<file path="src/rtl/tone_detector_if.sv">
// Tone detector signal bundle: tone input plus recovered-count results.
// master = tone source / result consumer, slave = the detector itself.
`timescale 1ns/1ps
interface tone_detector_if #(
    parameter int WIDTH = 16
);
    logic             tone_in;
    logic [WIDTH-1:0] maxcount;
    logic             valid;
    logic             new_sample;
    logic             silent;

    modport master (
        output tone_in,
        input  maxcount,
        input  valid,
        input  new_sample,
        input  silent
    );

    modport slave (
        input  tone_in,
        output maxcount,
        output valid,
        output new_sample,
        output silent
    );
endinterface

</file>
<file path="src/rtl/tone_detector.sv">
// Measures the half-period of a square-wave tone and reports it as a divider terminal count.
// Optional macro TONE_DETECTOR_AVG_EN: report the mean of the two latest half-periods.
`timescale 1ns/1ps
module tone_detector #(
    parameter int WIDTH       = 16,
    parameter int SYNC_STAGES = 2,
    parameter int TOL         = 2
) (
    input  logic            clk,
    input  logic            rst,
    tone_detector_if.slave  bus
);
    typedef enum logic [1:0] {S_IDLE, S_ARMED, S_TRACK, S_LOCKED} state_t;

    localparam int              SYNC_N  = (SYNC_STAGES < 2) ? 2 : SYNC_STAGES;
    localparam logic [WIDTH-1:0] CNT_MAX = '1;
    localparam logic [WIDTH:0]   TOL_W   = (WIDTH+1)'(TOL);

    logic [SYNC_N-1:0] r_sync;
    logic              r_hist;
    logic [WIDTH-1:0]  r_cnt;
    logic [WIDTH-1:0]  r_last;
    logic [WIDTH-1:0]  r_maxcount;
    state_t            r_state;
    logic              r_valid;
    logic              r_new_sample;
    logic              r_silent;

    logic              w_edge;
    logic              w_agree;
    logic [WIDTH:0]    w_diff;
    logic [WIDTH-1:0]  w_sample;
`ifdef TONE_DETECTOR_AVG_EN
    logic [WIDTH:0]    w_sum;
`endif

    // NOTE: every clocked block uses non-blocking assignments so all flops sample pre-edge values.
    always_ff @(posedge clk or posedge rst) begin
        if (rst) begin
            r_sync <= '0;
            r_hist <= 1'b0;
        end else begin
            r_sync <= {r_sync[SYNC_N-2:0], bus.tone_in};
            r_hist <= r_sync[SYNC_N-1];
        end
    end

    assign w_edge = r_sync[SYNC_N-1] ^ r_hist;

    // Half-period counter: restarts after each edge, sticks at all-ones when the tone stops.
    always_ff @(posedge clk or posedge rst) begin
        if (rst) begin
            r_cnt <= '0;
        end else if (w_edge) begin
            r_cnt <= '0;
        end else if (r_cnt != CNT_MAX) begin
            r_cnt <= r_cnt + 1'b1;
        end
    end

    // NOTE: every output of this block is assigned on all paths, so no latch is inferred.
    always_comb begin
        w_diff  = (r_cnt >= r_last) ? ({1'b0, r_cnt} - {1'b0, r_last})
                                    : ({1'b0, r_last} - {1'b0, r_cnt});
        w_agree = (w_diff <= TOL_W);
`ifdef TONE_DETECTOR_AVG_EN
        w_sum    = {1'b0, r_cnt} + {1'b0, r_last};
        w_sample = w_sum[WIDTH:1];
`else
        w_sample = r_cnt;
`endif
    end

    always_ff @(posedge clk or posedge rst) begin
        if (rst) begin
            r_state      <= S_IDLE;
            r_last       <= '0;
            r_maxcount   <= '0;
            r_valid      <= 1'b0;
            r_new_sample <= 1'b0;
            r_silent     <= 1'b1;
        end else begin
            r_new_sample <= 1'b0;
            if (w_edge) begin
                r_last <= r_cnt;
                // An edge after a saturated count restarts acquisition as if from IDLE.
                if (r_state == S_IDLE || r_cnt == CNT_MAX) begin
                    r_state    <= S_ARMED;
                    r_silent   <= 1'b0;
                    r_valid    <= 1'b0;
                    r_maxcount <= '0;
                end else begin
                    case (r_state)
                        S_ARMED: r_state <= S_TRACK;
                        S_TRACK: begin
                            if (w_agree) begin
                                r_state      <= S_LOCKED;
                                r_valid      <= 1'b1;
                                r_maxcount   <= w_sample;
                                r_new_sample <= ~r_new_sample;
                            end
                        end
                        S_LOCKED: begin
                            if (w_agree) begin
                                r_maxcount   <= w_sample;
                                r_new_sample <= ~r_new_sample;
                            end else begin
                                r_state <= S_TRACK;
                                r_valid <= 1'b0;
                            end
                        end
                        default: r_state <= S_IDLE;
                    endcase
                end
            end else if (r_cnt == CNT_MAX && r_state != S_IDLE) begin
                r_state    <= S_IDLE;
                r_valid    <= 1'b0;
                r_silent   <= 1'b1;
                r_maxcount <= '0;
            end
        end
    end

    assign bus.maxcount   = r_maxcount;
    assign bus.valid      = r_valid;
    assign bus.new_sample = r_new_sample;
    assign bus.silent     = r_silent;
endmodule

</file>
<file path="src/flat_wrapper.sv">
// flat-port wrapper written by rule: the top's interface ports become plain ports
module tone_detector_flat 
#(
    parameter int WIDTH       = 16,
    parameter int SYNC_STAGES = 2,
    parameter int TOL         = 2
)
  (clk, rst, bus_tone_in, bus_maxcount, bus_valid, bus_new_sample, bus_silent);
  tone_detector_if #(.WIDTH(WIDTH)) bus_i ();
  input  logic clk;
  input  logic rst;
  input wire logic [$bits(bus_i.tone_in)-1:0] bus_tone_in;
  output wire logic [$bits(bus_i.maxcount)-1:0] bus_maxcount;
  output wire logic [$bits(bus_i.valid)-1:0] bus_valid;
  output wire logic [$bits(bus_i.new_sample)-1:0] bus_new_sample;
  output wire logic [$bits(bus_i.silent)-1:0] bus_silent;
  assign bus_i.tone_in = bus_tone_in;
  assign bus_maxcount = bus_i.maxcount;
  assign bus_valid = bus_i.valid;
  assign bus_new_sample = bus_i.new_sample;
  assign bus_silent = bus_i.silent;
  tone_detector #(.WIDTH(WIDTH), .SYNC_STAGES(SYNC_STAGES), .TOL(TOL)) u_core (.clk(clk), .rst(rst), .bus(bus_i));
endmodule
</file>
<file path="config.mk">
export PLATFORM = ihp-sg13g2
export DESIGN_NAME = tone_detector_flat
export DESIGN_NICKNAME = d
export VERILOG_FILES = /design/src/rtl/tone_detector_if.sv /design/src/rtl/tone_detector.sv /design/src/flat_wrapper.sv
export SDC_FILE = /design/constraint.sdc
export NUM_CORES = 1
export LEC_CHECK = 0
export ABC_AREA = 1
export ABC_CLOCK_PERIOD_IN_PS = 4200
export BUFFER_PORTS_ARGS = -buffer_cell sg13g2_buf_2
export CAP_MARGIN = 20
export CORE_UTILIZATION = 48
export CTS_BUF_LIST = sg13g2_buf_2
export CTS_CLUSTER_DIAMETER = 30
export DETAILED_ROUTE_END_ITERATION = 8
export PLACE_DENSITY = 0.78
export SETUP_SLACK_MARGIN = 0.15
export SYNTH_ARGS = -nofsm -noshare
export SYNTH_HDL_FRONTEND = slang
export SYNTH_SLANG_ARGS = --single-unit
export TNS_END_PERCENT = 10
</file>
<file path="constraint.sdc">
create_clock -name clk -period 4.2 [get_ports clk]
set_clock_uncertainty 0.15 [all_clocks]
set_input_delay 0.42 -clock clk [delete_from_list [all_inputs] [get_ports clk]]
set_output_delay 0.42 -clock clk [all_outputs]
set_load 0.05 [all_outputs]
</file>
<file path="ihp-sg13g2_excerpts/config.mk">
# Excerpt of ihp-sg13g2/config.mk
# A value set with ?= is a default, which the design's own settings replace.
export DONT_USE_CELLS += \
sg13g2_lgcp_1 \
sg13g2_sighold \
sg13g2_slgcp_1 \
sg13g2_dfrbp_2
export IO_PLACER_V ?= Metal2
export IO_PLACER_H ?= Metal3
export CORE_MARGIN ?= 17.5
export PLACE_DENSITY ?= 0.65
export MIN_ROUTING_LAYER    ?= Metal2
export MAX_ROUTING_LAYER    ?= Metal5
</file>
<file path="ihp-sg13g2_excerpts/tech.lef">
# Excerpt of ihp-sg13g2/lef/sg13g2_tech.lef
LAYER Metal1
  TYPE ROUTING ;
  DIRECTION HORIZONTAL ;
  PITCH 0.42 ;
  WIDTH 0.16 ;
END Metal1
LAYER Metal2
  TYPE ROUTING ;
  DIRECTION VERTICAL ;
  PITCH 0.48 ;
  WIDTH 0.20 ;
END Metal2
LAYER Metal3
  TYPE ROUTING ;
  DIRECTION HORIZONTAL ;
  PITCH 0.42 ;
  WIDTH 0.20 ;
END Metal3
LAYER Metal4
  TYPE ROUTING ;
  DIRECTION VERTICAL ;
  PITCH 0.48 ;
  WIDTH 0.20 ;
END Metal4
LAYER Metal5
  TYPE ROUTING ;
  DIRECTION HORIZONTAL ;
  PITCH 0.42 ;
  WIDTH 0.20 ;
END Metal5
# Excerpt of ihp-sg13g2/lef/sg13g2_stdcell.lef
SITE CoreSite
  CLASS CORE ;
  SIZE 0.48 BY 3.78 ;
END CoreSite
</file>
<file path="ihp-sg13g2_excerpts/setRC.tcl">
# Excerpt of ihp-sg13g2/setRC.tcl
# Resistance in kohm and capacitance in pF, per um of wire. Final timing uses extracted values instead.
set_layer_rc -layer Metal2 -resistance 2.53519E-03 -capacitance 1.69121E-04
set_layer_rc -layer Metal3 -resistance 1.54329E-03 -capacitance 1.82832E-04
set_layer_rc -layer Metal4 -resistance 6.31424E-04 -capacitance 1.66454E-04
set_layer_rc -layer Metal5 -resistance 6.84051E-04 -capacitance 8.57431E-05
set_wire_rc -signal -resistance 2.07259E-03 -capacitance 1.73072E-04
set_wire_rc -clock -resistance 2.48603E-03 -capacitance 1.44812E-04
</file>
<file path="ihp-sg13g2_excerpts/cells.lib">
/* An excerpt, not the whole library; the values are those that the flow read. It holds, for a
   selection of cell families, the type with the most instances after synthesis of run 1. Some cells
   of the worst setup path after layout of run 1 are included. Some of that path's arcs have their
   delay table, in full. Where several tables fit an arc's edges, the slowest sets its delay; tables
   that set no delay on this path are left out. Further tables are examples, with their first few
   index points only. Everything else is left out. */
/* ihp-sg13g2/lib/sg13g2_stdcell_typ_1p20V_25C.lib */
library (sg13g2_stdcell_typ_1p20V_25C) {
  delay_model : table_lookup;
  capacitive_load_unit (1,pf);
  leakage_power_unit : "1pW";
  time_unit : "1ns";
  voltage_unit : "1V";
  input_threshold_pct_fall : 50;
  input_threshold_pct_rise : 50;
  nom_temperature : 25;
  nom_voltage : 1.2;
  output_threshold_pct_fall : 50;
  output_threshold_pct_rise : 50;
  slew_lower_threshold_pct_fall : 20;
  slew_lower_threshold_pct_rise : 20;
  slew_upper_threshold_pct_fall : 80;
  slew_upper_threshold_pct_rise : 80;
  operating_conditions (sg13g2_stdcell_typ_1p20V_25C) {
    process : 1;
    temperature : 25;
    voltage : 1.2;
  }
  power_lut_template (POWER_7x7ds1) {
    variable_1 : input_transition_time;
    variable_2 : total_output_net_capacitance;
  }
  lu_table_template (TIMING_DELAY_7x7ds1) {
    variable_1 : input_net_transition;
    variable_2 : total_output_net_capacitance;
  }
  cell (sg13g2_dfrbpq_1) {
    area : 48.9888;
    pin (Q) {
      direction : "output";
      function : "IQ";
      timing () {
        related_pin : "CLK";
        timing_sense : non_unate;
        timing_type : rising_edge;
        cell_fall (TIMING_DELAY_7x7ds1) {
          index_1 ("0.0186, 0.0966, 0.174, 0.3294, 0.6408, 1.263, 2.5074");
          index_2 ("0.001, 0.0234, 0.039, 0.0648, 0.108, 0.18, 0.3");
          values ( \
            "0.154285, 0.209118, 0.243731, 0.300859, 0.396453, 0.555453, 0.820278", \
            "0.191894, 0.246853, 0.281603, 0.338701, 0.434144, 0.593605, 0.857955", \
            "0.217177, 0.272107, 0.306819, 0.363899, 0.459339, 0.618299, 0.883161", \
            "0.253708, 0.308658, 0.343414, 0.400468, 0.495945, 0.654813, 0.919667", \
            "0.304544, 0.359502, 0.394272, 0.451322, 0.546755, 0.705678, 0.97054", \
            "0.373717, 0.428682, 0.463415, 0.520528, 0.615938, 0.774976, 1.03977", \
            "0.460282, 0.51517, 0.549932, 0.607023, 0.702482, 0.861511, 1.12629" \
          );
        }
      }
    }
    pin (CLK) {
      direction : "input";
      capacitance : 0.00276968;
      rise_capacitance : 0.00296935;
      fall_capacitance : 0.00253673;
    }
    pin (D) {
      direction : "input";
      capacitance : 0.00141962;
      rise_capacitance : 0.00140953;
      fall_capacitance : 0.00142972;
    }
    pin (RESET_B) {
      direction : "input";
      capacitance : 0.00508666;
      rise_capacitance : 0.00509659;
      fall_capacitance : 0.00507838;
    }
    ff (IQ,IQN) {
      clear : "RESET_B'";
      clocked_on : "CLK";
      next_state : "D";
    }
  }
  cell (sg13g2_inv_1) {
    area : 5.4432;
    cell_leakage_power : 63.0032;
    pin (Y) {
      direction : "output";
      function : "!(A)";
    }
    pin (A) {
      direction : "input";
      capacitance : 0.00286745;
      rise_capacitance : 0.0029192;
      fall_capacitance : 0.00281571;
    }
  }
  cell (sg13g2_nand2_1) {
    area : 7.2576;
    cell_leakage_power : 81.2456;
    pin (Y) {
      direction : "output";
      function : "!(A*B)";
      internal_power () {
        related_pin : "B";
        rise_power (POWER_7x7ds1) {
          index_1 ("0.0186, 0.0966");
          index_2 ("0.001, 0.0234");
          values ( \
            "0.00191815, 0.00206323", \
            "0.00176814, 0.00192937" \
          );
        }
      }
    }
    pin (A) {
      direction : "input";
      capacitance : 0.00288593;
      rise_capacitance : 0.00292764;
      fall_capacitance : 0.00284422;
    }
    pin (B) {
      direction : "input";
      capacitance : 0.00297812;
      rise_capacitance : 0.00309603;
      fall_capacitance : 0.0028602;
    }
  }
  cell (sg13g2_nor2_1) {
    area : 7.2576;
    pin (Y) {
      direction : "output";
      function : "!(A+B)";
      timing () {
        related_pin : "B";
        timing_sense : negative_unate;
        timing_type : combinational;
        cell_fall (TIMING_DELAY_7x7ds1) {
          index_1 ("0.0186, 0.0966, 0.174, 0.3294, 0.6408, 1.263, 2.5074");
          index_2 ("0.001, 0.0234, 0.039, 0.0648, 0.108, 0.18, 0.3");
          values ( \
            "0.0219387, 0.0737406, 0.108211, 0.165142, 0.260506, 0.419373, 0.68405", \
            "0.0431965, 0.119781, 0.157191, 0.215366, 0.310773, 0.469518, 0.734276", \
            "0.0545436, 0.154157, 0.198188, 0.261703, 0.359724, 0.518755, 0.783124", \
            "0.0688692, 0.205559, 0.262306, 0.339533, 0.449556, 0.615191, 0.880689", \
            "0.0873237, 0.280785, 0.358076, 0.459941, 0.597672, 0.790102, 1.0737", \
            "0.10902, 0.384406, 0.495475, 0.63532, 0.822689, 1.06863, 1.40788", \
            "0.131103, 0.515321, 0.67762, 0.882984, 1.14255, 1.48329, 1.92656" \
          );
        }
      }
    }
    pin (A) {
      direction : "input";
      capacitance : 0.00304068;
      rise_capacitance : 0.00301218;
      fall_capacitance : 0.00306918;
    }
    pin (B) {
      direction : "input";
      capacitance : 0.00291906;
      rise_capacitance : 0.00299277;
      fall_capacitance : 0.00284534;
    }
  }
  cell (sg13g2_o21ai_1) {
    area : 9.072;
    cell_leakage_power : 126.64;
    pin (Y) {
      direction : "output";
      function : "!((A1+A2)*B1)";
      internal_power () {
        related_pin : "B1";
        rise_power (POWER_7x7ds1) {
          index_1 ("0.0186, 0.0966");
          index_2 ("0.001, 0.0234");
          values ( \
            "0.00172614, 0.00224959", \
            "0.00156982, 0.00200902" \
          );
        }
      }
    }
    pin (A1) {
      direction : "input";
      capacitance : 0.00337155;
      rise_capacitance : 0.00346418;
      fall_capacitance : 0.00327892;
    }
    pin (A2) {
      direction : "input";
      capacitance : 0.0033406;
      rise_capacitance : 0.00352754;
      fall_capacitance : 0.00315366;
    }
    pin (B1) {
      direction : "input";
      capacitance : 0.00320963;
      rise_capacitance : 0.00329962;
      fall_capacitance : 0.00311964;
    }
  }
  cell (sg13g2_xnor2_1) {
    area : 14.5152;
    pin (Y) {
      direction : "output";
      function : "!(A^B)";
      timing () {
        related_pin : "B";
        timing_sense : positive_unate;
        timing_type : combinational;
        when : "A";
        cell_fall (TIMING_DELAY_7x7ds1) {
          index_1 ("0.0186, 0.0966, 0.174, 0.3294, 0.6408, 1.263, 2.5074");
          index_2 ("0.001, 0.0234, 0.039, 0.0648, 0.108, 0.18, 0.3");
          values ( \
            "0.0719399, 0.16319, 0.226812, 0.332832, 0.510714, 0.807499, 1.30246", \
            "0.103958, 0.197621, 0.261463, 0.36738, 0.544958, 0.841922, 1.3369", \
            "0.124748, 0.219568, 0.283388, 0.389361, 0.566959, 0.863857, 1.35867", \
            "0.154555, 0.252014, 0.315671, 0.421833, 0.598694, 0.895938, 1.39053", \
            "0.19492, 0.296388, 0.360298, 0.466335, 0.643191, 0.939194, 1.43381", \
            "0.244924, 0.354675, 0.419307, 0.524735, 0.701758, 0.997893, 1.49123", \
            "0.304219, 0.432399, 0.497355, 0.60497, 0.782212, 1.07803, 1.5721" \
          );
        }
      }
    }
    pin (A) {
      direction : "input";
      capacitance : 0.00562179;
      rise_capacitance : 0.00565498;
      fall_capacitance : 0.0055886;
    }
    pin (B) {
      direction : "input";
      capacitance : 0.00508831;
      rise_capacitance : 0.00510961;
      fall_capacitance : 0.00506701;
    }
  }
}
</file>
Yosys cells after proc, flatten, opt, wreduce, memory -nomap -nowiden
Cells that the tools add are included.

Flip-flop bits (word level): 56. Input port bits: 3. Logic and storage cells: 65. Output and inout bits: 19.

Order comparisons: 2. Bitwise logic cells: 2. Multiplexer cells: 27. Reductions and logical operators: 11. $add $sub $neg: 3. Eq/ne operators: 11.

Operators by type and width (count): 16-bit 2-to-1 mux (7); 16-bit by 16-bit subtractor with 17-bit output (2); 17-bit by 2-bit less-or-equal comparator with 1-bit output, second input constant (1); 17-bit 2-to-1 mux (1); 16-bit by 1-bit adder with 16-bit output, second input constant (1); 16-bit == test, second input constant (1); 16-bit greater-or-equal comparator (1); 16-bit != test, second input constant (1); 1-bit 2-to-1 mux (12); 4-bit != test, second input constant (3); 2-bit 2-to-1 mux (5); 3-bit != test, second input constant (2); 2-bit case mux with 3 select lines (1); 3-bit AND reduction (2); 2-bit nonzero test (3); 2-bit == test, second input constant (2); 4-bit AND reduction (1); 2-bit by 1-bit == test with 1-bit output, second input constant (1); 2-bit logical NOT (1); 2-bit != test, second input constant (1); 1-bit case mux with 2 select lines (1); 2-bit AND reduction (1); 2-bit OR reduction (1); 1-bit logical AND (1); other kinds (3) (3).

Logic depth before layout (Yosys ltp)
Gate-level depths: netlist of run 1.

Depth after elaboration: 7. Mapped depth: 37. Gate-level depth less buffers: 35.

Worst setup path before layout of run 1
OpenSTA, ideal clock, no wires.

Kind: flip-flop to flip-flop. Start point: register u_core.r_cnt[1]. End point: register u_core.r_maxcount[15] (netlist: u_core.bus.maxcount[15]). Period minus slack after synthesis: 2589 ps. Slack: 1611 ps. Arrival time: 2311 ps. Buffers on the path: 4. Setup time: 127 ps. Cell stages (with the launch flop): 37. Required time: 3923 ps. Path through: dfrbpq_1 buf_16 inv_8 nor3_2 inv_2 nor2_2 inv_2 nor2_2 inv_2 nor2_2 inv_2 nor2_2 inv_2 nor2_2 inv_2 nor2_2 inv_2 nor2_2 inv_2 nor2_2 inv_2 nor2_2 inv_2 nor2_2 nand2_2 nor2_2 nand2_2 inv_4 nor2_2 inv_2 nor2_2 buf_8 nand2_2 nand3_1 buf_4 buf_8 o21ai_1.

Cells in the longest elaborated chain, start to end: 5. Elaborated cells between the ends (all ways): 14. Classes of those cells: add/sub: 2; order compare: 2; eq/ne: 3; mux: 3; reduce/logical: 4.

Ends and longest elaborated chain: start: declaration (line tone_detector.sv:21) `logic [WIDTH-1:0] r_cnt;`; start signal: assignment (line tone_detector.sv:57) `r_cnt <= r_cnt + 1'b1;`; 16-bit by 16-bit subtractor with 17-bit output (tied with other cells) (line tone_detector.sv:64) `: ({1'b0, r_last} - {1'b0, r_cnt});`; 17-bit 2-to-1 mux (line tone_detector.sv:63) `w_diff = (r_cnt >= r_last) ? ({1'b0, r_cnt} - {1'b0, r_last})`; 17-bit by 2-bit less-or-equal comparator with 1-bit output (line tone_detector.sv:65) `w_agree = (w_diff <= TOL_W);`; 3-bit != test (no source line); 3-bit AND reduction (no source line); end signal: assignment (line tone_detector.sv:99) `r_maxcount <= w_sample;`; end signal: assignment (line tone_detector.sv:105) `r_maxcount <= w_sample;`; end: declaration (line tone_detector.sv:23) `logic [WIDTH-1:0] r_maxcount;`.

Parallel ways exist; a longest one is shown, timed or not. A chain may end at the register's enable or synchronous reset.

Worst setup path after layout of run 1
Start point: register u_core.r_cnt[5]. End point: register u_core.r_maxcount[2] (netlist: u_core.bus.maxcount[2]).

The elaborated chain is that of the path after synthesis.

The excerpt's cells in the synthesized netlist of run 1
Cells by type: nand2_1 (count 142, total area 1030.6 um^2); o21ai_1 (count 84, total area 762.0 um^2); inv_1 (count 84, total area 457.2 um^2); nor2_1 (count 59, total area 428.2 um^2); dfrbpq_1 (count 56, total area 2743.4 um^2); xnor2_1 (count 10, total area 145.2 um^2); other types (22) (count 141, total area 1462.3 um^2); total (count 576, total area 7028.9 um^2).

Cell delays on the worst setup path of the routed design of run 1
Extracted parasitics: loads include the wires, and delays are computed at the effective capacitance, not at the whole load.

Kind: flip-flop to flip-flop. Launch clock arrival: 0.2634 ns.

Arcs: dfrbpq_1 (timing arc CLK -> Q, edges rise -> fall, wire delay to the input 0.0000 ns, input transition 0.0750 ns, fanout 4, load capacitance 0.0185 pF, arc delay 0.2243 ns, output arrival 0.4877 ns); inv_1 (timing arc A -> Y, edges fall -> rise, wire delay to the input 0.0003 ns, input transition 0.0647 ns, fanout 3, load capacitance 0.0147 pF, arc delay 0.0796 ns, output arrival 0.5675 ns); nor2_1 (timing arc B -> Y, edges rise -> fall, wire delay to the input 0.0000 ns, input transition 0.0734 ns, fanout 3, load capacitance 0.0110 pF, arc delay 0.0677 ns, output arrival 0.6353 ns); nor2_1 (timing arc A -> Y, edges fall -> rise, wire delay to the input 0.0001 ns, input transition 0.0500 ns, fanout 3, load capacitance 0.0248 pF, arc delay 0.1931 ns, output arrival 0.8285 ns); nand2_2 (timing arc A -> Y, edges rise -> fall, wire delay to the input 0.0003 ns, input transition 0.2157 ns, fanout 5, load capacitance 0.0250 pF, arc delay 0.1465 ns, output arrival 0.9753 ns); nor2_1 (timing arc A -> Y, edges fall -> rise, wire delay to the input 0.0004 ns, input transition 0.1171 ns, fanout 2, load capacitance 0.0089 pF, arc delay 0.1190 ns, output arrival 1.0947 ns); nand3_1 (timing arc B -> Y, edges rise -> fall, wire delay to the input 0.0001 ns, input transition 0.0997 ns, fanout 1, load capacitance 0.0042 pF, arc delay 0.1004 ns, output arrival 1.1952 ns); nand2_1 (timing arc A -> Y, edges fall -> rise, wire delay to the input 0.0000 ns, input transition 0.0657 ns, fanout 2, load capacitance 0.0097 pF, arc delay 0.0654 ns, output arrival 1.2607 ns); nand2_1 (timing arc A -> Y, edges rise -> fall, wire delay to the input 0.0001 ns, input transition 0.0612 ns, fanout 1, load capacitance 0.0039 pF, arc delay 0.0561 ns, output arrival 1.3169 ns); nand2_1 (timing arc A -> Y, edges fall -> rise, wire delay to the input 0.0000 ns, input transition 0.0412 ns, fanout 1, load capacitance 0.0035 pF, arc delay 0.0368 ns, output arrival 1.3537 ns); nand2_1 (timing arc A -> Y, edges rise -> fall, wire delay to the input 0.0000 ns, input transition 0.0447 ns, fanout 1, load capacitance 0.0036 pF, arc delay 0.0496 ns, output arrival 1.4034 ns); nand2_1 (timing arc A -> Y, edges fall -> rise, wire delay to the input 0.0000 ns, input transition 0.0520 ns, fanout 5, load capacitance 0.0208 pF, arc delay 0.0966 ns, output arrival 1.4999 ns); (+5 left out); nand2_1 (timing arc B -> Y, edges rise -> fall, wire delay to the input 0.0000 ns, input transition 0.0801 ns, fanout 1, load capacitance 0.0075 pF, arc delay 0.0842 ns, output arrival 2.2610 ns); xnor2_1 (timing arc B -> Y, edges fall -> fall, wire delay to the input 0.0001 ns, input transition 0.0596 ns, fanout 1, load capacitance 0.0048 pF, arc delay 0.1046 ns, output arrival 2.3657 ns); nor2_1 (timing arc A -> Y, edges fall -> rise, wire delay to the input 0.0000 ns, input transition 0.0510 ns, fanout 1, load capacitance 0.0034 pF, arc delay 0.0660 ns, output arrival 2.4317 ns); nand2_1 (timing arc A -> Y, edges rise -> fall, wire delay to the input 0.0000 ns, input transition 0.0541 ns, fanout 1, load capacitance 0.0035 pF, arc delay 0.0519 ns, output arrival 2.4836 ns); nor2_1 (timing arc A -> Y, edges fall -> rise, wire delay to the input 0.0000 ns, input transition 0.0378 ns, fanout 1, load capacitance 0.0042 pF, arc delay 0.0667 ns, output arrival 2.5503 ns); nand3_1 (timing arc C -> Y, edges rise -> fall, wire delay to the input 0.0000 ns, input transition 0.0636 ns, fanout 3, load capacitance 0.0188 pF, arc delay 0.1818 ns, output arrival 2.7321 ns); nand2_2 (timing arc A -> Y, edges fall -> rise, wire delay to the input 0.0004 ns, input transition 0.1755 ns, fanout 2, load capacitance 0.0077 pF, arc delay 0.0648 ns, output arrival 2.7973 ns); nand3_1 (timing arc A -> Y, edges rise -> fall, wire delay to the input 0.0001 ns, input transition 0.0522 ns, fanout 4, load capacitance 0.0169 pF, arc delay 0.1550 ns, output arrival 2.9524 ns); buf_1 (timing arc A -> X, edges fall -> fall, wire delay to the input 0.0001 ns, input transition 0.1621 ns, fanout 8, load capacitance 0.0296 pF, arc delay 0.1738 ns, output arrival 3.1263 ns); buf_1 (timing arc A -> X, edges fall -> fall, wire delay to the input 0.0006 ns, input transition 0.0987 ns, fanout 6, load capacitance 0.0236 pF, arc delay 0.1431 ns, output arrival 3.2700 ns); buf_1 (timing arc A -> X, edges fall -> fall, wire delay to the input 0.0002 ns, input transition 0.0798 ns, fanout 7, load capacitance 0.0272 pF, arc delay 0.1431 ns, output arrival 3.4134 ns); o21ai_1 (timing arc A1 -> Y, edges fall -> rise, wire delay to the input 0.0003 ns, input transition 0.0904 ns, fanout 1, load capacitance 0.0027 pF, arc delay 0.1053 ns, output arrival 3.5190 ns).

Arrival time: 3.5190 ns. Required time: 4.1935 ns. Slack: 0.6745 ns.

==> results of run 1 <==
==> final timing paths <==
path | startpoint | end | slack [ns] | depth (start not counted)
hold / removal | u_core.r_sync[0] | u_core.r_sync[1] | 0.06 | 0
max in group asynchronous | rst | u_core.r_cnt[5] | 2.80 | 5
min in group asynchronous | rst | u_core.r_sync[1] | 0.32 | 2
setup reg to reg | u_core.r_cnt[5] | u_core.bus.maxcount[2] | 0.67 | 28
setup / recovery | u_core.r_cnt[5] | u_core.bus.maxcount[2] | 0.67 | 28
hold reg to reg | u_core.r_sync[0] | u_core.r_sync[1] | 0.06 | 0
==> cells in the final DEF, fill, tap and decap left out, types with 9 or more instances in the layout <==
cell and n:
sg13g2_a21oi_1 34, sg13g2_buf_1 27, sg13g2_buf_2 30, sg13g2_dfrbpq_1 56, sg13g2_inv_1 84, sg13g2_inv_2 12
sg13g2_nand2_1 142, sg13g2_nand2b_1 9, sg13g2_nand3_1 24, sg13g2_nor2_1 59, sg13g2_nor2_2 13, sg13g2_o21ai_1 84
sg13g2_xnor2_1 10
==> logic make-up (layout without fill, tap and decap cells) <==
| logic type | Yosys count | after routing | synth area share, % |
|---|---|---|---|
| AND/OR/NAND/NOR | 270 | 270 | 30.4 |
| AO/OA/AOI/OAI | 121 | 121 | 15.7 |
| buffers and inverters | 115 | 155 | 11.9 |
| flip-flops | 56 | 56 | 39.0 |
| XOR/XNOR | 13 | 13 | 2.68 |
| multiplexers | 1 | 1 | 0.258 |
==> metal layers <==
layer / wire length [um] / global-route usage (%) / share of wire [%] / vias up
Metal1: - / - / - / 1919
Metal2: 6420 / 16.8 / 53 / 1621
Metal3: 5280 / 11.4 / 44 / 74
Metal4: 243 / 0 / 2.0 / 6
Metal5: 64 / 0 / 0.53 / -
==> where the power goes <==
group          internal [mW]  switching (mW)  total (mW)
logic                  0.110           0.210       0.320
clock network         0.0428           0.104       0.148
registers              0.741          0.0136       0.754
==> metrics by stage <==
stage | cell area, sq um | instances | util, % | hold WS, ns
after CTS | 7230 | 616 | 51.2 | 0.0616
after floorplan | 7030 | 576 | - | 0.0336
after global routing | 7230 | 616 | 51.2 | 0.0394
final | 7230 | 616 | 51.2 | 0.0579
after global placement | 7150 | 607 | 50.6 | 0.0379
after detailed placement | 7150 | 607 | 50.6 | 0.0407
==> layout make-up <==
| class | count | area [sq um] | share of cell area, % |
|---|---|---|---|
| repair buffers | 48 | 386 | 5.34 |
| multi-input cells | 405 | 3450 | 47.7 |
| flip-flops and latches | 56 | 2740 | 37.9 |
| clock buffers | 9 | 81.6 | 1.13 |
| inverters | 98 | 573 | 7.93 |
==> state kept, by name (all words and copies together) (netlist names) <==
name	cells
u_core.r_state	2
u_core.r_sync	2
u_core.bus.new_sample	1
u_core.bus.maxcount	16
u_core.bus.valid	1
u_core.r_cnt	16
u_core.bus.silent	1
u_core.r_hist	1
u_core.r_last	16
==> worst max-delay path, delay by kind of cell (launching register included) <==
kind | cells | cell delay [ns]
flops | 1 | 0.22
xor+xnor | 1 | 0.10
simple gates | 18 | 1.68
compound gates | 2 | 0.23
buf+inv | 7 | 1.01
==> run_results.csv, run 1 <==
group,metric,value,unit
synth,netlist-cell-type-count,28,
sta,post-route-period-util,83.9,%
clock_tree,cts_made_buffers,9,
pwr,power_per_cell_area,169,nW/um^2
detailed_routing,initial_detailed_routing_violation_count,192,
synth,top_reg_cell_synth,"sg13g2_dfrbpq_1",
detailed_routing,routed_wire_length_per_instance,19.5,um
clock_tree,post_cts_hold_buffers,0,
place,dpl.hpwl,9840,um
synth,synth_top_cells_by_area,"sg13g2_dfrbpq_1, sg13g2_nand2_1, sg13g2_o21ai_1",
synth,yosysTopAreaCell,"sg13g2_dfrbpq_1",
sta,setup-tns-final,0,ns
detailed_routing,routed_wl,12000,um
sta,post-route-min-period,3.53,ns
pwr,p_total,1.22,mW
synth,synth_sequential_area_ratio,39.0,%
clock_tree,cts.sink_count,56,
synth,synth.avg_cell_area,12.2,sq um
setup_path,critical-path-slowest-cell,"sg13g2_dfrbpq_1",
global_routing,largest_net_degree_at_the_start_of_global_routing,9,
pwr,power_leakage,450,nW
place,routabilityCongestion,0.476,
clock_tree,insertion_delay,0.27,ns
synth,yosys_register_bits,56,
floorplan,initial_utilization,49.8,%
sta,timing.final.ws_setup,0.675,ns
setup_path,worst-endpoint-required,4.19,ns
flow_run,max_cap_viol_count,0,
synth,syn_area,7030,sq um
detailed_routing,dr_total_vias,3620,
cells_and_area,layout.filler_cells,871,
global_routing,total_routing_usage_reported_by_global_routing,6.92,%
clock_tree,cts.htree.levels,3,
sta,drv_fanout,0,
cells_and_area,num-nets-final,621,
pwr,peakVddDrop,0.00247,V
clock_tree,cts.reportedPaths.clkPinSlew,0.08,ns
global_routing,total_congestion_overflow_after_global_routing,0,
synth,synthMostInstantiatedCell,"sg13g2_nand2_1",
clock_tree,post_cts.resized_instances,0,
setup_path,cp-start-kind,"flip-flop",
floorplan,chipHeight,156,um
detailed_routing,ant_nets,0,
cells_and_area,syn2layout_area_growth,2.89,%
setup_path,worst_setup_path_end_kind,"flip-flop",
floorplan,fp.dieW,156,um
synth,synth_cells,576,
sta,setup_viol,0,
setup_path,critical-path-max-stage-delay,0.22,ns
place,placement.setup.worst_slack,0.759,ns
synth,area_share_of_the_largest_cell_type_after_synthesis,39.0,%
sta,drv_slew,0,
floorplan,dieArea,24300,sq um
setup_path,worstSetupPathType,"flip-flop to flip-flop",
detailed_routing,drt-vias-per-instance,5.88,
setup_path,critical-path-top-cell-by-count,"sg13g2_nand2_1",
sta,worst_slew_pin_slew,0.245,ns
global_routing,number_of_global_route_vias_before_repair,3632,
synth,synth.cells.most_frequent,"sg13g2_nand2_1, sg13g2_inv_1, sg13g2_o21ai_1",
sta,finalHoldViolCount,0,
clock_tree,cts.path.max_buffers,2,
cells_and_area,n_antenna_cell,0,
cells_and_area,post_route_cells_drive_above_1_share,10.6,%
clock_tree,clock_tree.root_cell,"sg13g2_buf_2",
status,status,"complete, no violations",
hold_path,hold_path.class,"flip-flop to flip-flop",
synth,syn-num-nets,579,
sta,rsz0062_at_grt,"no",
clock_tree,cts_post_setup_buffers_inserted,0,
floorplan,rows,31,
setup_path,timing.critical_path.arrival,3.52,ns
global_routing,grt_antenna_before_repair,0,
floorplan,io-pin-count,22,
detailed_routing,first_pass_iters,6,
floorplan,tapCellCount,0,
detailed_routing,route.detailed.drc,0,
synth,yosys_warnings,1,
global_routing,grt_pass1_wl,20100,um
place,place.port_buffers,21,
setup_path,worst-path-max-fanout,8,
clock_tree,tritoncts,"built",
sta,max_freq,284,MHz
floorplan,fp.coreArea,14100,sq um
sta,slew_headroom,90.2,%
Power figures use the tool's default switching activity.
==> run 2, diff against run 1 <==
Settings changed: ABC_CLOCK_PERIOD_IN_PS 4200 to 3600.
Clock period 4.2 ns to 3.6 ns, I/O delays scaled along.
==> run_results.csv, run 2 (same netlist as run 1, synthesis figures left out) <==
group,metric,value,unit
cells_and_area,layout.cells.non_filler,620,
detailed_routing,routed_wire_length_per_instance,19.4,um
pwr,p_total,1.44,mW
cells_and_area,syn2layout_area_growth,3.54,%
hold_path,hold_path.class,"flip-flop to flip-flop",
flow_run,max_cap_viol_count,0,
global_routing,total_congestion_overflow_after_global_routing,0,
pwr,power_leakage,452,nW
cells_and_area,final_cell_mix,"sg13g2_nand2_1, sg13g2_inv_1, sg13g2_o21ai_1",
clock_tree,clock_tree.root_cell,"sg13g2_buf_2",
setup_path,worst-path-max-fanout,7,
detailed_routing,route.detailed.drc,0,
place,placement.setup.worst_slack,0.431,ns
sta,slew_headroom,89.7,%
clock_tree,post_cts.resized_instances,0,
clock_tree,tritoncts,"built",
detailed_routing,ant_nets,0,
clock_tree,cts.sink_count,56,
clock_tree,cts_made_buffers,9,
cells_and_area,ff_latch_area,2740,sq um
floorplan,chipHeight,156,um
global_routing,number_of_global_route_vias_before_repair,3586,
place,dpl.hpwl,9770,um
floorplan,dieArea,24300,sq um
status,status,"complete, no violations",
sta,worst_slew_pin_slew,0.257,ns
cells_and_area,layout.filler_cells,856,
setup_path,worst_setup_path_end_kind,"flip-flop",
cells_and_area,n_antenna_cell,0,
global_routing,total_routing_usage_reported_by_global_routing,6.85,%
detailed_routing,routed_wl,12000,um
floorplan,initial_utilization,49.8,%
cells_and_area,post_route_cells_drive_above_1_share,10.6,%
place,dp.cells,607,
pwr,peakVddDrop,0.00365,V
setup_path,critical-path-slowest-cell,"sg13g2_dfrbpq_1",
setup_path,cp-start-kind,"flip-flop",
sta,post-route-min-period,3.17,ns
setup_path,worstSetupPathType,"flip-flop to flip-flop",
setup_path,timing.critical_path.arrival,3.17,ns
detailed_routing,initial_detailed_routing_violation_count,215,
setup_path,worst-endpoint-required,3.60,ns
cells_and_area,design_area,7280,sq um
place,place.port_buffers,21,
sta,post-route-period-util,88.2,%
detailed_routing,metal3_length,5240,um
setup_path,critical-path-max-stage-delay,0.34,ns
clock_tree,cts.reportedPaths.clkPinSlew,0.08,ns
detailed_routing,dr_wl_metal4,277,um
detailed_routing,route.layer.metal2.wl,6480,um
place,routabilityCongestion,0.476,
detailed_routing,first_pass_iters,4,
sta,drv_slew,0,
clock_tree,cts.path.max_buffers,2,
floorplan,io-pin-count,22,
clock_tree,insertion_delay,0.27,ns
floorplan,rows,31,
floorplan,tapCellCount,0,
global_routing,grt_pass1_wl,19900,um
global_routing,grt_antenna_before_repair,0,
floorplan,fp.coreArea,14100,sq um
sta,timing.final.ws_setup,0.425,ns
sta,rsz0062_at_grt,"no",
setup_path,critical-path-top-cell-by-count,"sg13g2_nor2_2",
place,detailed_place.area,7150,sq um
sta,finalHoldViolCount,0,
detailed_routing,dr_total_vias,3619,
global_routing,largest_net_degree_at_the_start_of_global_routing,9,
sta,drv_fanout,0,
cells_and_area,num-nets-final,625,
sta,setup_viol,0,
cells_and_area,multi_input_comb_area,3450,sq um
sta,setup-tns-final,0,ns
cells_and_area,mostFrequentLayoutCell,"sg13g2_nand2_1",
sta,max_freq,315,MHz
pwr,power_per_cell_area,197,nW/um^2
clock_tree,cts.htree.levels,3,
detailed_routing,drt-vias-per-instance,5.84,
floorplan,fp.dieW,156,um
run 2: changes by cell type in the layout (fill, tap and decap cells not counted):
cell	change
sg13g2_buf_1	+2
sg13g2_buf_4	+1
sg13g2_dlygate4sd3_1	+1
run 2: worst paths after layout:
path / from / endpoint / slack, ns / cells after the start
worst min register to register: u_core.r_sync[0] / u_core.r_sync[1] / 0.06 / 0
worst max register to register: u_core.r_cnt[1] / u_core.bus.maxcount[6] / 0.43 / 35
worst max-delay path: u_core.r_cnt[1] / u_core.bus.maxcount[6] / 0.43 / 35
min in group asynchronous: rst / u_core.bus.new_sample / 0.23 / 2
worst min-delay path: u_core.r_sync[0] / u_core.r_sync[1] / 0.06 / 0
max in group asynchronous: rst / u_core.r_last[4] / 2.07 / 6
run 2: per-stage QoR:
| stage | utilization [%] | hold slack (ns) |
|---|---|---|
| after global placement | 50.6 | 0.0375 |
| final | 51.5 | 0.0590 |
| after CTS | 51.2 | 0.00660 |
| after detailed placement | 50.6 | 0.0382 |
| after floorplan | - | 0.0336 |
| after global routing | 51.5 | 0.0691 |
run 2: repair_timing:
| action | 4_1_cts | 5_1_grt |
|---|---|---|
| setup buffers | 0 | 3 |
| hold buffers | 0 | 1 |
| endpoints found under the hold margin | 0 | 1 |
| setup endpoints to repair | 0 | 16 |
run 2: metal layers:
metal,part of all wire [%],vias up,global-route usage (%)
Metal4,2.3,4,0
Metal2,54,1628,16.8
Metal5,0.21,-,0
Metal3,44,57,11.2
Metal1,-,1930,-
run 2: where the power goes:
group          internal [mW]  switching [mW]
clock network         0.0498           0.122
logic                  0.135           0.250
registers              0.864          0.0156
run 2: area by class of cell:
type | count | area share [%]
clock buffer | 9 | 1.12
inverter | 98 | 7.88
multi-input combinational | 405 | 47.4
sequential | 56 | 37.7
timing repair buffer | 52 | 5.93
run 2: critical path: cells and delay by family (launching register included):
family	cells	cell delay, ns
DFF	1	0.34
buffers and inverters	16	0.88
AOI/OAI and AO/OA	1	0.10
and+or+nand+nor	18	1.58
==> run 3, diff against run 2 <==
Settings changed: CORE_ASPECT_RATIO from default to 0.8, HOLD_SLACK_MARGIN from default to 0.06.
==> run_results.csv, run 3 (same netlist as run 1, synthesis figures left out) <==
group,metric,value,unit
setup_path,worst_setup_path_end_kind,"flip-flop",
place,place.port_buffers,21,
clock_tree,cts.reportedPaths.clkPinSlew,0.08,ns
detailed_routing,routed_wl,12800,um
setup_path,timing.critical_path.arrival,3.13,ns
floorplan,fp.coreArea,14300,sq um
sta,post-route-period-util,87.4,%
sta,slew_headroom,90.0,%
setup_path,path_delay_family,"simple AND/OR/NAND/NOR gates",
global_routing,total_congestion_overflow_after_global_routing,0,
place,routabilityCongestion,0.514,
sta,post-route-min-period,3.15,ns
cells_and_area,n_antenna_cell,0,
detailed_routing,dr_total_vias,3707,
floorplan,tapCellCount,0,
sta,drv_fanout,0,
cells_and_area,syn2layout_area_growth,4.21,%
setup_path,timing.reg2reg.setup_slack,0.45,ns
sta,timing.final.ws_setup,0.452,ns
place,placement.setup.worst_slack,0.244,ns
clock_tree,clock_tree.root_cell,"sg13g2_buf_2",
setup_path,cp-start-kind,"flip-flop",
hold_path,hold_path.class,"flip-flop to flip-flop",
global_routing,grt_antenna_before_repair,0,
setup_path,critical_path.n_buffers_inverters,15,
sta,rsz0062_at_grt,"no",
pwr,power_leakage,462,nW
cells_and_area,utilization,51.3,%
floorplan,dieArea,24400,sq um
pwr,power_per_cell_area,198,nW/um^2
setup_path,rr_startpoint,"u_core.r_cnt[1]",
detailed_routing,first_pass_iters,4,
setup_path,worst-path-max-fanout,8,
flow_run,max_cap_viol_count,0,
sta,setup-tns-final,0,ns
floorplan,chipHeight,143,um
status,status,"complete, no violations",
sta,worst_slew_pin_slew,0.250,ns
cells_and_area,design_area,7320,sq um
pwr,p_total,1.45,mW
sta,setup_viol,0,
floorplan,rows,28,
detailed_routing,route.detailed.drc,0,
sta,drv_slew,0,
floorplan,initial_utilization,49.2,%
setup_path,worst_r2r_path_depth,34,
pwr,peakVddDrop,0.00793,V
setup_path,critical-path-slowest-cell,"sg13g2_dfrbpq_1",
setup_path,worst-path-stages,34,
clock_tree,cts.path.max_buffers,2,
setup_path,crit_path_start,"u_core.r_cnt[1]",
cells_and_area,post_route_cells_drive_above_1_share,11.5,%
detailed_routing,ant_nets,0,
global_routing,total_routing_usage_reported_by_global_routing,7.27,%
detailed_routing,initial_detailed_routing_violation_count,220,
hold_path,min_path_cells,0,
clock_tree,cts.sink_count,56,
cells_and_area,num-nets-final,629,
global_routing,number_of_global_route_vias_before_repair,3706,
floorplan,io-pin-count,22,
sta,finalHoldViolCount,0,
setup_path,worstSetupPathType,"flip-flop to flip-flop",
hold_path,min_delay_startpoint,"u_core.r_sync[0]",
sta,max_freq,318,MHz
detailed_routing,drt-vias-per-instance,5.94,
detailed_routing,routed_wire_length_per_instance,20.4,um
clock_tree,cts_made_buffers,9,
global_routing,largest_net_degree_at_the_start_of_global_routing,9,
setup_path,worst-endpoint-required,3.58,ns
place,detailed_place.area,7170,sq um
clock_tree,insertion_delay,0.26,ns
clock_tree,cts.htree.levels,3,
place,dpl.hpwl,10400,um
cells_and_area,final_cell_mix,"sg13g2_nand2_1, sg13g2_inv_1, sg13g2_o21ai_1",
clock_tree,tritoncts,"built",
cells_and_area,mostFrequentLayoutCell,"sg13g2_nand2_1",
setup_path,critical-path-max-stage-delay,0.32,ns
floorplan,fp.dieW,170,um
setup_path,critical-path-top-cell-by-count,"sg13g2_nor2_2",
global_routing,grt_pass1_wl,20800,um
[run 3: metal layers]
metal / global-route usage [%] / wire, um / up-vias
Metal1: - / - / 1941
Metal2: 17.0 / 6280 / 1667
Metal3: 12.5 / 6050 / 99
Metal4: 0.115 / 432 / 0
Metal5: 0 / 0 / -
[run 3: worst paths after layout]
path | endpoint
min | u_core.r_sync[1]
max reg2reg | u_core.bus.maxcount[3]
min reg2reg | u_core.r_sync[1]
max | u_core.bus.maxcount[3]
min in group asynchronous | u_core.bus.new_sample
max in group asynchronous | u_core.bus.maxcount[8]
[run 3: repair_timing]
action,in CTS,in global routing
resized for setup,0,6
endpoints found under the setup margin,0,16
hold buffers,1,0
hold endpoints to repair,1,0
setup buffers,0,6
[run 3: per-stage QoR]
stage | instances | hold slack, ns
6_report | 624 | 0.0577
5_1_grt | 624 | 0.0690
4_1_cts | 618 | 0.0623
3_5_place_dp | 608 | 0.0376
3_3_place_gp | 608 | 0.0400
2_1_floorplan | 576 | 0.0336
[run 3: area by class of cell]
cell class / instances / area [sq um]
fillers: 858 / 6950
flip-flops and latches: 56 / 2740
repair buffers: 56 / 464
multi-input cells: 405 / 3460
clock buffers: 9 / 81.6
inverters: 98 / 573
[run 3: where the power goes]
part	switching (mW)	internal (mW)
registers	0.0155	0.865
clock network	0.119	0.0499
logic	0.258	0.141
total	0.393	1.06
